<file path="src/rtl/sdfm_regmap_pkg.sv">
// Shared address map, bit positions and helpers for the sigma-delta filter register map.
// Every register is 32 bits wide and word aligned.
package sdfm_regmap_pkg;

  localparam logic [7:0] ADDR_CTL        = 8'h00;
  localparam logic [7:0] ADDR_STAT       = 8'h04;
  localparam logic [7:0] ADDR_IEN        = 8'h08;
  localparam logic [7:0] ADDR_FPARM_BASE = 8'h10;
  localparam logic [7:0] ADDR_FDATA_BASE = 8'h30;

  localparam int CTL_RSTEN    = 0;
  localparam int CTL_CLKEN    = 1;
  localparam int STAT_OVR_LSB = 16;

  function automatic logic [7:0] fparm_addr(input int unsigned ch);
    return ADDR_FPARM_BASE + 8'(ch * 4);
  endfunction

  function automatic logic [7:0] fdata_addr(input int unsigned ch);
    return ADDR_FDATA_BASE + 8'(ch * 4);
  endfunction

  // Bits of STAT/IEN that actually exist for a map with n channels.
  function automatic logic [31:0] flag_mask(input int unsigned n);
    logic [31:0] m;
    m = '0;
    for (int unsigned i = 0; i < n; i++) begin
      m[i]                = 1'b1;
      m[STAT_OVR_LSB + i] = 1'b1;
    end
    return m;
  endfunction

endpackage

</file>
<file path="src/rtl/sdfm_ch_status.sv">
// One filter channel's capture register with its sticky data-ready and overrun flags.
// A new capture always wins over any clear arriving in the same cycle.
module sdfm_ch_status
  import sdfm_regmap_pkg::*;
(
  input  logic        clk,
  input  logic        rst_n,
  input  logic        data_valid,
  input  logic [31:0] fifo_data,
  input  logic        rd_clr,
  input  logic        w1c_drdy,
  input  logic        w1c_ovr,
  output logic [31:0] fdata,
  output logic        drdy,
  output logic        ovr
);

  logic drdy_clr;

  assign drdy_clr = rd_clr | w1c_drdy;

  // Overrun means unread data is being overwritten; a read in the same cycle consumes it first.
  always_ff @(posedge clk or negedge rst_n) begin
    if (!rst_n) begin
      fdata <= '0;
      drdy  <= 1'b0;
      ovr   <= 1'b0;
    end else begin
      if (data_valid) begin
        fdata <= fifo_data;
      end
      drdy <= data_valid | (drdy & ~drdy_clr);
      ovr  <= (data_valid & drdy & ~drdy_clr) | (ovr & ~w1c_ovr);
    end
  end

endmodule

</file>
<file path="src/rtl/sdfm_regmap.sv">
// Bus-facing register map for the sigma-delta filter: control, per-channel parameters,
// captured results, write-1-to-clear status and a registered interrupt line.
module sdfm_regmap
  import sdfm_regmap_pkg::*;
#(
  parameter int          NCH       = 4,
  parameter int          DW        = 32,
  parameter logic [31:0] FPARM_RST = 32'h0000_0000
) (
  input  logic              EXTCLK,
  input  logic              EXTRSTn,
  input  logic              WR,
  input  logic              RD,
  input  logic [7:0]        ADDR,
  input  logic [DW-1:0]     WDATA,
  output logic [DW-1:0]     RDATA,
  output logic              reg_rsten,
  output logic              reg_clken,
  output logic [NCH*32-1:0] reg_fparm,
  input  logic [NCH*32-1:0] fifo_data,
  input  logic [NCH-1:0]    data_valid,
  output logic              irq
);

  localparam logic [31:0] IEN_MASK = flag_mask(NCH);

  logic [1:0]              ctl;
  logic [31:0]             ien;
  logic [NCH-1:0][31:0]    fparm;
  logic [NCH-1:0][31:0]    fdata;
  logic [NCH-1:0]          drdy;
  logic [NCH-1:0]          ovr;
  logic [31:0]             stat;
  logic                    hit_ctl;
  logic                    hit_stat;
  logic                    hit_ien;
  logic [NCH-1:0]          hit_fparm;
  logic [NCH-1:0]          hit_fdata;
  logic                    wr_stat;
  logic [31:0]             rd_mux;

  // Exact-match decode against aligned constants, so misaligned or unmapped addresses hit nothing.
  always_comb begin
    hit_ctl   = (ADDR == ADDR_CTL);
    hit_stat  = (ADDR == ADDR_STAT);
    hit_ien   = (ADDR == ADDR_IEN);
    hit_fparm = '0;
    hit_fdata = '0;
    for (int i = 0; i < NCH; i++) begin
      hit_fparm[i] = (ADDR == fparm_addr(i));
      hit_fdata[i] = (ADDR == fdata_addr(i));
    end
  end

  assign wr_stat = WR & hit_stat;

  always_comb begin
    stat = '0;
    stat[NCH-1:0]              = drdy;
    stat[STAT_OVR_LSB +: NCH]  = ovr;
  end

  always_comb begin
    rd_mux = '0;
    if (hit_ctl) begin
      rd_mux[1:0] = ctl;
    end
    if (hit_stat) begin
      rd_mux = stat;
    end
    if (hit_ien) begin
      rd_mux = ien;
    end
    for (int i = 0; i < NCH; i++) begin
      if (hit_fparm[i]) begin
        rd_mux = fparm[i];
      end
      if (hit_fdata[i]) begin
        rd_mux = fdata[i];
      end
    end
  end

  always_ff @(posedge EXTCLK or negedge EXTRSTn) begin
    if (!EXTRSTn) begin
      ctl   <= '0;
      ien   <= '0;
      fparm <= {NCH{FPARM_RST}};
    end else if (WR) begin
      if (hit_ctl) begin
        ctl <= WDATA[CTL_CLKEN:CTL_RSTEN];
      end
      if (hit_ien) begin
        ien <= WDATA & IEN_MASK;
      end
      for (int i = 0; i < NCH; i++) begin
        if (hit_fparm[i]) begin
          fparm[i] <= WDATA;
        end
      end
    end
  end

  // Read data is captured from pre-edge state, so a same-cycle write is not yet visible.
  always_ff @(posedge EXTCLK or negedge EXTRSTn) begin
    if (!EXTRSTn) begin
      RDATA <= '0;
    end else if (RD) begin
      RDATA <= rd_mux;
    end
  end

  always_ff @(posedge EXTCLK or negedge EXTRSTn) begin
    if (!EXTRSTn) begin
      irq <= 1'b0;
    end else begin
      irq <= |(stat & ien);
    end
  end

  for (genvar g = 0; g < NCH; g++) begin : g_ch
    sdfm_ch_status u_ch (
      .clk        (EXTCLK),
      .rst_n      (EXTRSTn),
      .data_valid (data_valid[g]),
      .fifo_data  (fifo_data[32*g +: 32]),
      .rd_clr     (RD & hit_fdata[g]),
      .w1c_drdy   (wr_stat & WDATA[g]),
      .w1c_ovr    (wr_stat & WDATA[STAT_OVR_LSB + g]),
      .fdata      (fdata[g]),
      .drdy       (drdy[g]),
      .ovr        (ovr[g])
    );
  end

  assign reg_rsten = ctl[CTL_RSTEN];
  assign reg_clken = ctl[CTL_CLKEN];
  assign reg_fparm = fparm;

endmodule

</file>
<file path="config.mk">
export PLATFORM = asap7
export DESIGN_NAME = sdfm_regmap
export DESIGN_NICKNAME = d
export VERILOG_FILES = /design/src/rtl/sdfm_regmap_pkg.sv /design/src/rtl/sdfm_ch_status.sv /design/src/rtl/sdfm_regmap.sv
export SDC_FILE = /design/constraint.sdc
export NUM_CORES = 1
export LEC_CHECK = 0
export BUFFER_PORTS_ARGS = -buffer_cell BUFx2_ASAP7_75t_R
export CAP_MARGIN = 20
export CORE_MARGIN = 2
export CORE_UTILIZATION = 45
export CORNER = TC
export CTS_CLUSTER_DIAMETER = 5
export DETAILED_ROUTE_END_ITERATION = 7
export GPL_TIMING_DRIVEN = 0
export HOLD_SLACK_MARGIN = 6.0
export PLACE_DENSITY = 0.78
export SLEW_MARGIN = 5
export SYNTH_ARGS = -nofsm -noshare
export SYNTH_HDL_FRONTEND = slang
export SYNTH_SLANG_ARGS = --single-unit
</file>
<file path="constraint.sdc">
# times in ps, capacitances in fF
create_clock -name EXTCLK -period 480 [get_ports EXTCLK]
set_clock_uncertainty 5 [all_clocks]
set_input_delay 48 -clock EXTCLK [delete_from_list [all_inputs] [get_ports EXTCLK]]
set_output_delay 48 -clock EXTCLK [all_outputs]
set_load 10 [all_outputs]
</file>
==> reports/results.txt, run 1 <==
top cell type's share of synthesized area: 53.4%
RR Startpoint: g_ch[2].u_ch.ovr$_DFF_PN0_
Req. time, crit path: 548 ps
net count reported at finish: 2768
die height: 26.0 um
CORE AREA: 474 sq um
Starting DRT DRC Count: 611
largest family of logic cells by synthesized area: compound AO/OA/AOI/OAI gates
Hold Fails Final Rpt: 0
sequential area share after synthesis: 53.4%
Root Buffer: BUFx8
Area growth syn-to-layout: 43.5%
Flop pwr share: 33.2%
Async SR Flop Fraction: 100%
Hold Crit Depth: 4
startpoint types: primary input
XOR/XNOR Fraction of Synth Area: 0%
slowest stage delay, CP: 54 ps
Pleak: 247 nW
Yosys top cell by area: DFFASRHQNx1
Syn Area/Cell: 0.152 sq um
Synth Instances: 1430
R2R cell count: 5
period utilisation layout: 63.2%
n_diodes: 0
DRT Pass-1 Iters: 7
GP Congestion: 0.634
CP most frequent cell: BUFx2
Post-CTS Setup Inserts: 0
Sw Ratio: 33.1%
GRT Total Usage: 14.7%
ratio of cells with drive above 1 in the final layout: 44.9%
TritonCTS buffer count: 38
H-Tree Depth: 2
max_slew headroom: 39.3%
simple-gate share of the synthesized area: 15.7%
Worst-path clk slew: 12 ps
number of synthesis warnings: 1
WP buf/inv: 5
worst-path maximum fanout: 10
post-route setup TNS: 0 ps
WL final: 8.66 mm
clock share of power: 45.7%
prevailing post-synth register cell: DFFASRHQNx1
Max-Cap Viols: 0
Hold Crit Class: in -> reg
endpoints failing setup: 0
Worst Hold Launch: WDATA[16]
Mapped Area: 218 sq um
Internal: 1.43 mW
flop-to-flop setup slack: 251 ps
vias in the first global route: 18774
maximum clock frequency: 3.30 GHz
crit-path leading delay family: buffers and inverters
P_sw: 0.705 mW
CP endpoint kind: register
kind of critical path: in -> reg
die area: 676 sq um
Initial Util: 46.0%
synthesized flop and latch total: 307
RSZ-0062 raised after global routing: no
Max VDD drop: 4.24 mV
Area contributors post-synth: DFFASRHQNx1 53%, AO21x1 9.5%, NOR2x1 8.0%, INVx1 3.6%, BUFx2 2.6%
Worst Max-Slew Pin Slew: 194 ps
power per cell area: 6820 nW/um^2
DRC violations left: 0
worst-skew pair later-pin latency: 96 ps
Via density: 7.59
Logic pwr share: 21.0%
reg2reg end: RDATA[18]$_DFFE_PN0P_
port buffer count: 331
CP cell instances: BUFx2 > OR2x2 > BUFx3 > OR5x1 > BUFx3 > NOR2x2 > BUFx2 > AO21x1 > BUFx2
Top Ports: 339
status: finished, final reports clean
remaining antenna violation count after routing: 0
adder-cell share of the synthesized area: 0%
Cell variety after synth: 35
Hold Path End: reg_fparm[48]$_DFFE_PN0P_
CTS tree: built
Core Util, Final: 66.0%
first-pass GRT wire length: 12.0 mm
via count: 21113
Compound-Gate Fraction of Synth Area: 23.6%
Chip Width: 26.0 um
CTS sink cnt: 307
Final Max Tran Viols: 0
hpwl dp: 6.12 mm
crit path max-delay cell type: BUFx2
final worst path period need: 303 ps
worst path arrival time: 371 ps
CTS Buffer Depth: 3
wire length per cell: 3.11 um
grt ovf: 0
row cnt: 80
largest net degree at the start of global routing: 86
per-layer routing:
metal | vias up | wire length (um) | track usage (%)
M4 | 470 | 1720 | 7.79
M1 | 6866 | - | -
M5 | 6 | 542 | 5.29
M7 | - | 0 | 0.124
M2 | 11105 | 2400 | 30.3
M6 | 0 | 2 | 0
M3 | 2666 | 4000 | 29.3
worst reg2reg max path, delay by kind of cell (launching register included):
family / cells / stage delay, ps
AND/OR/NAND/NOR: 3 / 91
flip-flops: 1 / 73
AO/OA/AOI/OAI: 2 / 33
cell families (layout without fill, tap and decap cells):
logic type             after synthesis  in the layout
AOI/OAI and AO/OA                  465            465
DFF                                307            307
and+or+nand+nor                    380            380
buffers and inverters              277           1162
other                                1            307
power groups by stage:
stage | logic [mW] | clock network [mW] | registers, mW
after floorplan | 0.252 | 0 | 0.706
after global placement | 0.354 | 0 | 0.722
after detailed placement | 0.361 | 0 | 0.716
after CTS | 0.438 | 0.968 | 0.707
after global routing | 0.462 | 1.00 | 0.710
final | 0.449 | 0.975 | 0.709
per-stage QoR:
step / power, mW / setup slack [ps] / cells / hold slack [ps] / cell area [sq um]
3_5_place_dp: 1.08 / 107 / 2230 / 52.4 / 262
3_3_place_gp: 1.08 / -139 / 2227 / 52.0 / 260
6_report: 2.13 / 177 / 2781 / 9.20 / 313
2_1_floorplan: 0.958 / 171 / 1736 / 21.8 / 231
5_1_grt: 2.17 / 183 / 2781 / 6.92 / 313
4_1_cts: 2.11 / 190 / 2760 / -17.6 / 311
synthesized netlist by cell type (9+ instances only):
master       number
AO21x2           28
BUFx2            78
INVx1           178
OR2x2            15
NOR2x1          200
AND3x1           45
BUFx6f           10
AND2x2           39
DFFASRHQNx1     307
OAI22x1          38
OA22x2           39
AOI21x1           9
AOI22x1          17
OR3x1            15
OA21x2           40
OAI21x1           9
BUFx3            10
OA222x2          17
AO21x1          237
NAND2x1          27
OR4x1            20
cell usage in the layout, fill, tap and decap left out, types with 39 or more instances in the layout:
cell type,netlist,final
AND3x1,45,45
AO21x1,237,237
AND2x2,39,39
TIEHIx1,1,307
INVx1,178,178
OA22x2,39,39
DFFASRHQNx1,307,307
NOR2x1,200,200
OA21x2,40,40
BUFx2,78,895
final cells by class:
| cell class | instances | area (sq um) |
|---|---|---|
| Buffer | 99 | 8.14 |
| Fill cell | 2321 | 161 |
| Multi-Input combinational cell | 845 | 85.6 |
| Inverter | 178 | 7.79 |
| Tap cell | 160 | 4.67 |
| Sequential cell | 307 | 116 |
| Clock buffer | 50 | 13.2 |
| Clock inverter | 19 | 2.86 |
| Timing Repair Buffer | 816 | 60.8 |
| Tie cell | 307 | 13.4 |
flip-flops by register name, summed over array words and instances (netlist names):
signal,flops
g_ch.u_ch.fdata,128
irq,1
reg_fparm,128
g_ch.u_ch.drdy,4
g_ch.u_ch.ovr,4
ctl,2
RDATA,32
ien,8
worst max-delay path by stage:
stage	from	cells past startpoint	to	slack, ps
2_1_floorplan	ADDR[3]	8	RDATA[21]$_DFFE_PN0P_	171
3_5_place_dp	ADDR[5]	8	RDATA[28]$_DFFE_PN0P_	107
3_3_place_gp	EXTRSTn	1	reg_fparm[118]$_DFFE_PN0P_	-139
6_report	ADDR[1]	9	reg_fparm[117]$_DFFE_PN0P_	177
5_1_grt	ADDR[1]	9	reg_fparm[117]$_DFFE_PN0P_	183
4_1_cts	ADDR[1]	9	reg_fparm[117]$_DFFE_PN0P_	190
timing repair:
item	4_1_cts	5_1_grt
setup endpoints to repair	0	0
hold buffers	461	21
endpoints found under the hold margin	351	32
No activity file was read; power rests on OpenSTA's default activity.
==> run 2, diff against run 1 <==
==> constraint.sdc (replaced) <==
# times in ps, capacitances in fF
create_clock -name EXTCLK -period 300 [get_ports EXTCLK]
set_clock_uncertainty 5 [all_clocks]
set_input_delay 30 -clock EXTCLK [delete_from_list [all_inputs] [get_ports EXTCLK]]
set_output_delay 30 -clock EXTCLK [all_outputs]
set_load 10 [all_outputs]
==> run 2 against run 1 <==
Non-clock buffer count grew 175. Global-route usage shrank 0.063 points. Utilization grew 2.7 points. Cell count grew 6.3%. Sequential share of layout area shrank 1.5 points. Count of clock-buffer cells in the layout is the same. Design area grew 4.1%. First-iteration DRC count grew 11%. Sequential power grew 61%. Hold slack lost 0.076 ps. Flip-flop and latch count is the same. Highest routed layer unchanged.
==> reports/results.txt, run 2 (synthesized netlist as in run 1, its figures left out) <==
WP buf/inv: 5 (unchanged)
hpwl dp: 6.12 mm (unchanged)
Setup WS post-layout: 5.85 ps (was 177 ps)
GP Congestion: 0.634 (unchanged)
CTS Buffer Depth: 3 (unchanged)
Initial Util: 46.0% (unchanged)
Req. time, crit path: 365 ps (was 548 ps)
most common cell after layout, fill and taps aside: BUFx2 (unchanged)
WL final: 9.09 mm (was 8.66 mm)
CP most frequent cell: BUFx2 (unchanged)
Starting DRT DRC Count: 679 (was 611)
post-route setup TNS: 0 ps (unchanged)
n_diodes: 0 (unchanged)
grt ovf: 0 (unchanged)
crit path max-delay cell type: BUFx2 (unchanged)
endpoints failing setup: 0 (unchanged)
Area growth syn-to-layout: 49.4% (was 43.5%)
kind of critical path: in -> reg (unchanged)
vias in the first global route: 18705 (was 18774)
worst-path maximum fanout: 10 (unchanged)
slowest stage delay, CP: 55 ps (was 54 ps)
largest net degree at the start of global routing: 86 (unchanged)
remaining antenna violation count after routing: 0 (unchanged)
DP Area: 262 sq um (unchanged)
DRT Pass-1 Iters: 4 (was 7)
CTS tree: built (unchanged)
Inst Count DP: 2230 (unchanged)
period utilisation layout: 98.1%
row cnt: 80 (unchanged)
die height: 26.0 um (unchanged)
H-Tree Depth: 2 (unchanged)
ratio of cells with drive above 1 in the final layout: 48.3% (was 44.9%)
port buffer count: 331 (unchanged)
Max-Cap Viols: 0 (unchanged)
DRC violations left: 0 (unchanged)
Core Util, Final: 68.7% (was 66.0%)
crit-path leading delay family: buffers and inverters (unchanged)
worst-skew pair later-pin latency: 96 ps (about the same)
RSZ-0062 raised after global routing: no (unchanged)
CP cell instances: BUFx2 > OR2x2 > BUFx3 > OR5x1 > BUFx3 > NOR2x2 > BUFx2 > AO21x1 > BUFx2 (unchanged)
Root Buffer: BUFx8 (unchanged)
Pleak: 260 nW (was 247 nW)
TritonCTS buffer count: 38 (unchanged)
Setup WS pre-CTS: -55.1 ps (was 107 ps)
Hold Fails Final Rpt: 0 (unchanged)
CTS sink cnt: 307 (unchanged)
maximum clock frequency: 3.40 GHz
Top Ports: 339 (unchanged)
via count: 22049 (was 21113)
power per cell area: 10700 nW/um^2 (was 6820 nW/um^2)
Hold Crit Class: in -> reg (unchanged)
net count reported at finish: 2943 (was 2768)
Chip Width: 26.0 um (unchanged)
startpoint types: primary input (unchanged)
worst path arrival time: 360 ps (was 371 ps)
max_slew headroom: 24.6% (was 39.3%)
GRT Total Usage: 14.7% (about the same)
Final Max Tran Viols: 0 (unchanged)
Max VDD drop: 6.84 mV (was 4.24 mV)
final instance area: 326 sq um (was 313 sq um)
Via density: 7.46 (was 7.59)
Worst-path clk slew: 11 ps (was 12 ps)
final worst path period need: 294 ps
fin cells: 2956 (was 2781)
CP endpoint kind: register (unchanged)
die area: 676 sq um (unchanged)
status: finished, final reports clean (unchanged)
commonest cells after routing, fill and taps aside: 1070 x BUFx2, 307 x DFFASRHQNx1, 307 x TIEHIx1, 237 x AO21x1, 200 x NOR2x1 (was 895 x BUFx2, 307 x DFFASRHQNx1, 307 x TIEHIx1, 237 x AO21x1, 200 x NOR2x1)
first-pass GRT wire length: 12.0 mm (about the same)
wire length per cell: 3.07 um (was 3.11 um)
CORE AREA: 474 sq um (unchanged)
Worst Max-Slew Pin Slew: 241 ps (was 194 ps)
==> run 2: cell count changes in the layout (fill, tap and decap cells not counted), sizes merged <==
| cell | before | now |
|---|---|---|
| BUF | 965 | 1140 |
==> run 2: final timing paths <==
path | start | to | slack, ps | cells after the start
setup / recovery | ADDR[1] | reg_fparm[122]$_DFFE_PN0P_ | 6 | 9
max in group asynchronous | EXTRSTn | irq$_DFF_PN0_ | 148 | 7
hold reg to reg | RDATA[9]$_DFFE_PN0P_ | RDATA[9]$_DFFE_PN0P_ | 52 | 1
setup reg to reg | g_ch[2].u_ch.ovr$_DFF_PN0_ | RDATA[18]$_DFFE_PN0P_ | 71 | 5
hold / removal | WDATA[22] | reg_fparm[22]$_DFFE_PN0P_ | 9 | 5
min in group asynchronous | EXTRSTn | g_ch[0].u_ch.fdata[7]$_DFFE_PN0P_ | 15 | 6
==> run 2: per-stage QoR <==
| stage | hold WS, ps | total power, mW |
|---|---|---|
| after floorplan | 3.84 | 1.53 |
| after global placement | 48.7 | 1.72 |
| after detailed placement | 42.5 | 1.72 |
| after CTS | -40.9 | 3.38 |
| after global routing | 6.20 | 3.53 |
| final | 9.12 | 3.47 |
==> run 2: final cells by class <==
cell class              count  area (sq um)
flip-flops and latches    307           116
clock buffers              50          13.2
multi-input cells         845          85.6
well taps                 160          4.67
inverters                 178          7.79
fillers                  2242           148
tie cells                 307          13.4
repair buffers            991          73.5
plain buffers              99          8.14
clock inverters            19          2.86
==> run 2: worst register-to-register path, stage by stage, from the launching register on <==
cell and delay (ps):
DFFASRHQNx1 73, OR3x1 38, OA21x2 19, OR3x1 32
AND4x1 20, AOI22x1 14
==> run 2: power breakdown <==
| part | total, mW | switching [mW] | internal (mW) |
|---|---|---|---|
| Combinational | 0.766 | 0.446 | 0.319 |
| Clock | 1.57 | 0.620 | 0.949 |
| Sequential | 1.14 | 0.0880 | 1.05 |
| Total | 3.47 | 1.15 | 2.32 |
==> run 2: what timing repair did <==
| item | in CTS | in global routing |
|---|---|---|
| setup buffers | 0 | 0 |
| endpoints found under the hold margin | 383 | 218 |
| endpoints found under the setup margin | 0 | 0 |
| hold buffers | 461 | 196 |
==> run 2: per-layer routing <==
metal / vias to the layer above / GRT usage, % / routed length (um)
M2: 11433 / 30.3 / 2400
M1: 7216 / - / -
M4: 536 / 7.54 / 1790
M6: 0 / 0 / 31
M5: 26 / 5.55 / 651
M7: - / 0.0829 / 0
M3: 2838 / 29.0 / 4210
==> run 3, diff against run 2 <==
--- a/config.mk
+++ b/config.mk
@@ -14,8 +14,10 @@
 export DETAILED_ROUTE_END_ITERATION = 7
 export GPL_TIMING_DRIVEN = 0
 export HOLD_SLACK_MARGIN = 6.0
-export PLACE_DENSITY = 0.78
+export PLACE_DENSITY = 0.77
 export SLEW_MARGIN = 5
 export SYNTH_ARGS = -nofsm -noshare
 export SYNTH_HDL_FRONTEND = slang
+export SYNTH_HIERARCHICAL = 1
+export SYNTH_MINIMUM_KEEP_SIZE = 0
 export SYNTH_SLANG_ARGS = --single-unit
==> run 3 against run 2 <==
Power grew 6.2%. Die area grew 2.2%. Hold slack lost 0.14 ps. Sequential share of layout area shrank 0.66 points. Global-route usage grew 0.44 points. Register-to-register slack gained 10 ps. Area after synthesis grew 2.6%. Routed wire length grew 2.1%. Critical path depth shrank 7. First-iteration DRC count shrank 5.2%. Critical endpoint is now reg_fparm[0]. Largest power group unchanged. Highest routed layer is now M7.
==> reports/results.txt, run 3 <==
Mapped Area: 224 sq um (was 218 sq um)
via count: 22863 (was 22049)
CTS tree: built (unchanged)
Max Used Layer: M7 (was M6)
Yosys top cell by area: DFFASRHQNx1 (unchanged)
XOR/XNOR Fraction of Synth Area: 0% (unchanged)
CP endpoint kind: primary output (was register)
Root Buffer: BUFx8 (unchanged)
row cnt: 81 (was 80)
TritonCTS buffer count: 46 (was 38)
die height: 26.3 um (was 26.0 um)
Chip Width: 26.3 um (was 26.0 um)
grt ovf: 0 (unchanged)
Max-Cap Viols: 0 (unchanged)
maximum clock frequency: 3.69 GHz (was 3.40 GHz)
Final Max Tran Viols: 0 (unchanged)
Initial Util: 46.1% (was 46.0%)
fin cells: 3068 (was 2956)
worst-path maximum fanout: 3 (was 10)
Compound-Gate Fraction of Synth Area: 22.0% (was 23.6%)
startpoint types: register (was primary input)
DRC violations left: 0 (unchanged)
period utilisation layout: 90.3% (was 98.1%)
power per cell area: 11100 nW/um^2 (was 10700 nW/um^2)
worst-skew pair later-pin latency: 99 ps (was 96 ps)
slowest stage delay, CP: 71 ps (was 55 ps)
Area growth syn-to-layout: 48.3% (was 49.4%)
number of synthesis warnings: 36 (was 1)
Req. time, crit path: 265 ps (was 365 ps)
wire length per cell: 3.02 um (was 3.07 um)
endpoints failing setup: 0 (unchanged)
most common cell in the netlist: INVx1 (was DFFASRHQNx1)
WL final: 9.28 mm (was 9.09 mm)
simple-gate share of the synthesized area: 15.2% (was 15.7%)
M3 WL: 4.35 mm (was 4.21 mm)
CTS Hold Bufs: 492 (was 461)
Worst Max-Slew Pin Slew: 242 ps (was 241 ps)
largest net degree at the start of global routing: 88 (was 86)
largest family of logic cells by synthesized area: compound AO/OA/AOI/OAI gates (unchanged)
Pleak: 269 nW (was 260 nW)
worst path arrival time: 236 ps (was 360 ps)
Via density: 7.45 (was 7.46)
GRT Total Usage: 15.1% (was 14.7%)
sequential area share after synthesis: 52.1% (was 53.4%)
net count reported at finish: 3044 (was 2943)
CORE AREA: 485 sq um (was 474 sq um)
vias in the first global route: 19627 (was 18705)
synthesized flop and latch total: 307 (unchanged)
Area contributors post-synth: DFFASRHQNx1 52%, AO21x1 9.1%, INVx1 6.3%, AND2x2 5.6%, AO32x1 3.4% (was DFFASRHQNx1 53%, AO21x1 9.5%, NOR2x1 8.0%, INVx1 3.6%, BUFx2 2.6%)
crit path max-delay cell type: DFFASRHQNx1 (was BUFx2)
final worst path period need: 271 ps (was 294 ps)
hpwl dp: 6.28 mm (was 6.12 mm)
Synth Instances: 1565 (was 1430)
Top Ports: 339 (unchanged)
kind of critical path: reg -> out (was in -> reg)
Post-CTS Setup Inserts: 0 (unchanged)
M4 WL: 1.71 mm (was 1.79 mm)
most common cell after layout, fill and taps aside: BUFx2 (unchanged)
post-route setup TNS: 0 ps (unchanged)
adder-cell share of the synthesized area: 0% (unchanged)
CTS sink cnt: 307 (unchanged)
Hold Crit Class: in -> reg (unchanged)
H-Tree Depth: 2 (unchanged)
Core Util, Final: 68.3% (was 68.7%)
DRT Pass-1 Iters: 4 (unchanged)
die area: 691 sq um (was 676 sq um)
Hold Fails Final Rpt: 0 (unchanged)
Inst Count DP: 2369 (was 2230)
Async SR Flop Fraction: 100% (unchanged)
top cell type's share of synthesized area: 52.1% (was 53.4%)
CTS Buffer Depth: 3 (unchanged)
remaining antenna violation count after routing: 0 (unchanged)
synth cell count leaders: 320 x INVx1, 307 x DFFASRHQNx1, 233 x AO21x1 (was 307 x DFFASRHQNx1, 237 x AO21x1, 200 x NOR2x1)
RSZ-0062 raised after global routing: no (unchanged)
Pwr Total: 3.69 mW (was 3.47 mW)
port buffer count: 337 (was 331)
Cell variety after synth: 38 (was 35)
n_diodes: 0 (unchanged)
Max VDD drop: 6.34 mV (was 6.84 mV)
prevailing post-synth register cell: DFFASRHQNx1 (unchanged)
max_slew headroom: 24.4% (was 24.6%)
GP Congestion: 0.646 (was 0.634)
ratio of cells with drive above 1 in the final layout: 47.9% (was 48.3%)
first-pass GRT wire length: 12.6 mm (was 12.0 mm)
CP cell instances: INVx1 > BUFx2 (was BUFx2 > OR2x2 > BUFx3 > OR5x1 > BUFx3 > NOR2x2 > BUFx2 > AO21x1 > BUFx2)
Starting DRT DRC Count: 644 (was 679)
status: finished, final reports clean (unchanged)
commonest cells after routing, fill and taps aside: 1008 x BUFx2, 320 x INVx1, 307 x DFFASRHQNx1, 307 x TIEHIx1, 233 x AO21x1 (was 1070 x BUFx2, 307 x DFFASRHQNx1, 307 x TIEHIx1, 237 x AO21x1, 200 x NOR2x1)
WL M2: 2.59 mm (was 2.40 mm)
Worst-path clk slew: 13 ps (was 11 ps)
WHS: 8.99 ps (was 9.12 ps)
Syn Area/Cell: 0.143 sq um (was 0.152 sq um)
-- run 3: changes by cell type after synthesis, sizes merged, moves of 18 or more --
cell   previous run  this run
OAI22            38         7
AO32              8        66
NOR2            202        76
OA22             39         2
AND3             45        63
AND2             39       142
AO221             6        24
INV             178       324
-- run 3: critical path, delay by kind of cell (launching register included) --
kind | cells | cell delay [ps]
buffers and inverters | 2 | 63
flip-flops | 1 | 71
-- run 3: metrics by stage --
stage	setup WS (ps)	instance area, sq um
after global placement	-303	266
final	29.0	332
after detailed placement	-57.9	267
after global routing	21.9	332
after CTS	29.9	323
after floorplan	31.2	237
-- run 3: metal layers --
metal / global-route usage, % / up-vias
M6: 0.00865 / 8
M2: 31.1 / 11997
M4: 7.19 / 483
M5: 5.42 / 18
M3: 30.5 / 2865
M1: - / 7492
M7: 0.265 / -
-- run 3: cell families after synthesis --
group,count (synthesis)
and+or+nand+nor,379
AOI/OAI and AO/OA,453
buffers and inverters,421
DFF,307
other,5
-- run 3: worst paths after layout --
kind,startpoint,endpoint,slack (ps),cells past startpoint
max in group asynchronous,EXTRSTn,reg_fparm[10]$_DFFE_PN0P_,135,7
min in group asynchronous,EXTRSTn,g_ch[3].u_ch/fdata[22]$_DFFE_PN0P_,25,6
max,reg_fparm[0]$_DFFE_PN0P_,reg_fparm[0],29,2
min,RD,RDATA[16]$_DFFE_PN0P_,9,4
min reg2reg,g_ch[2].u_ch/ovr$_DFF_PN0_,g_ch[2].u_ch/ovr$_DFF_PN0_,52,1
max reg2reg,g_ch[0].u_ch/fdata[0]$_DFFE_PN0P_,RDATA[0]$_DFFE_PN0P_,82,6
-- run 3: where the power goes --
part	internal [mW]	switching (mW)	leakage, nW
Sequential	1.05	0.0482	53.9
Clock	1.09	0.704	27.4
Combinational	0.327	0.470	188
Total	2.46	1.22	269
-- run 3: area by class of cell --
class / count / area [sq um]
Tie cell: 307 / 13.4
Sequential cell: 307 / 116
Fill cell: 2327 / 154
Clock inverter: 35 / 4.77
Clock buffer: 51 / 14.6
Buffer: 97 / 9.35
Tap cell: 162 / 4.72
Inverter: 324 / 14.3
Timing Repair Buffer: 953 / 70.8
Multi-Input combinational cell: 832 / 83.3
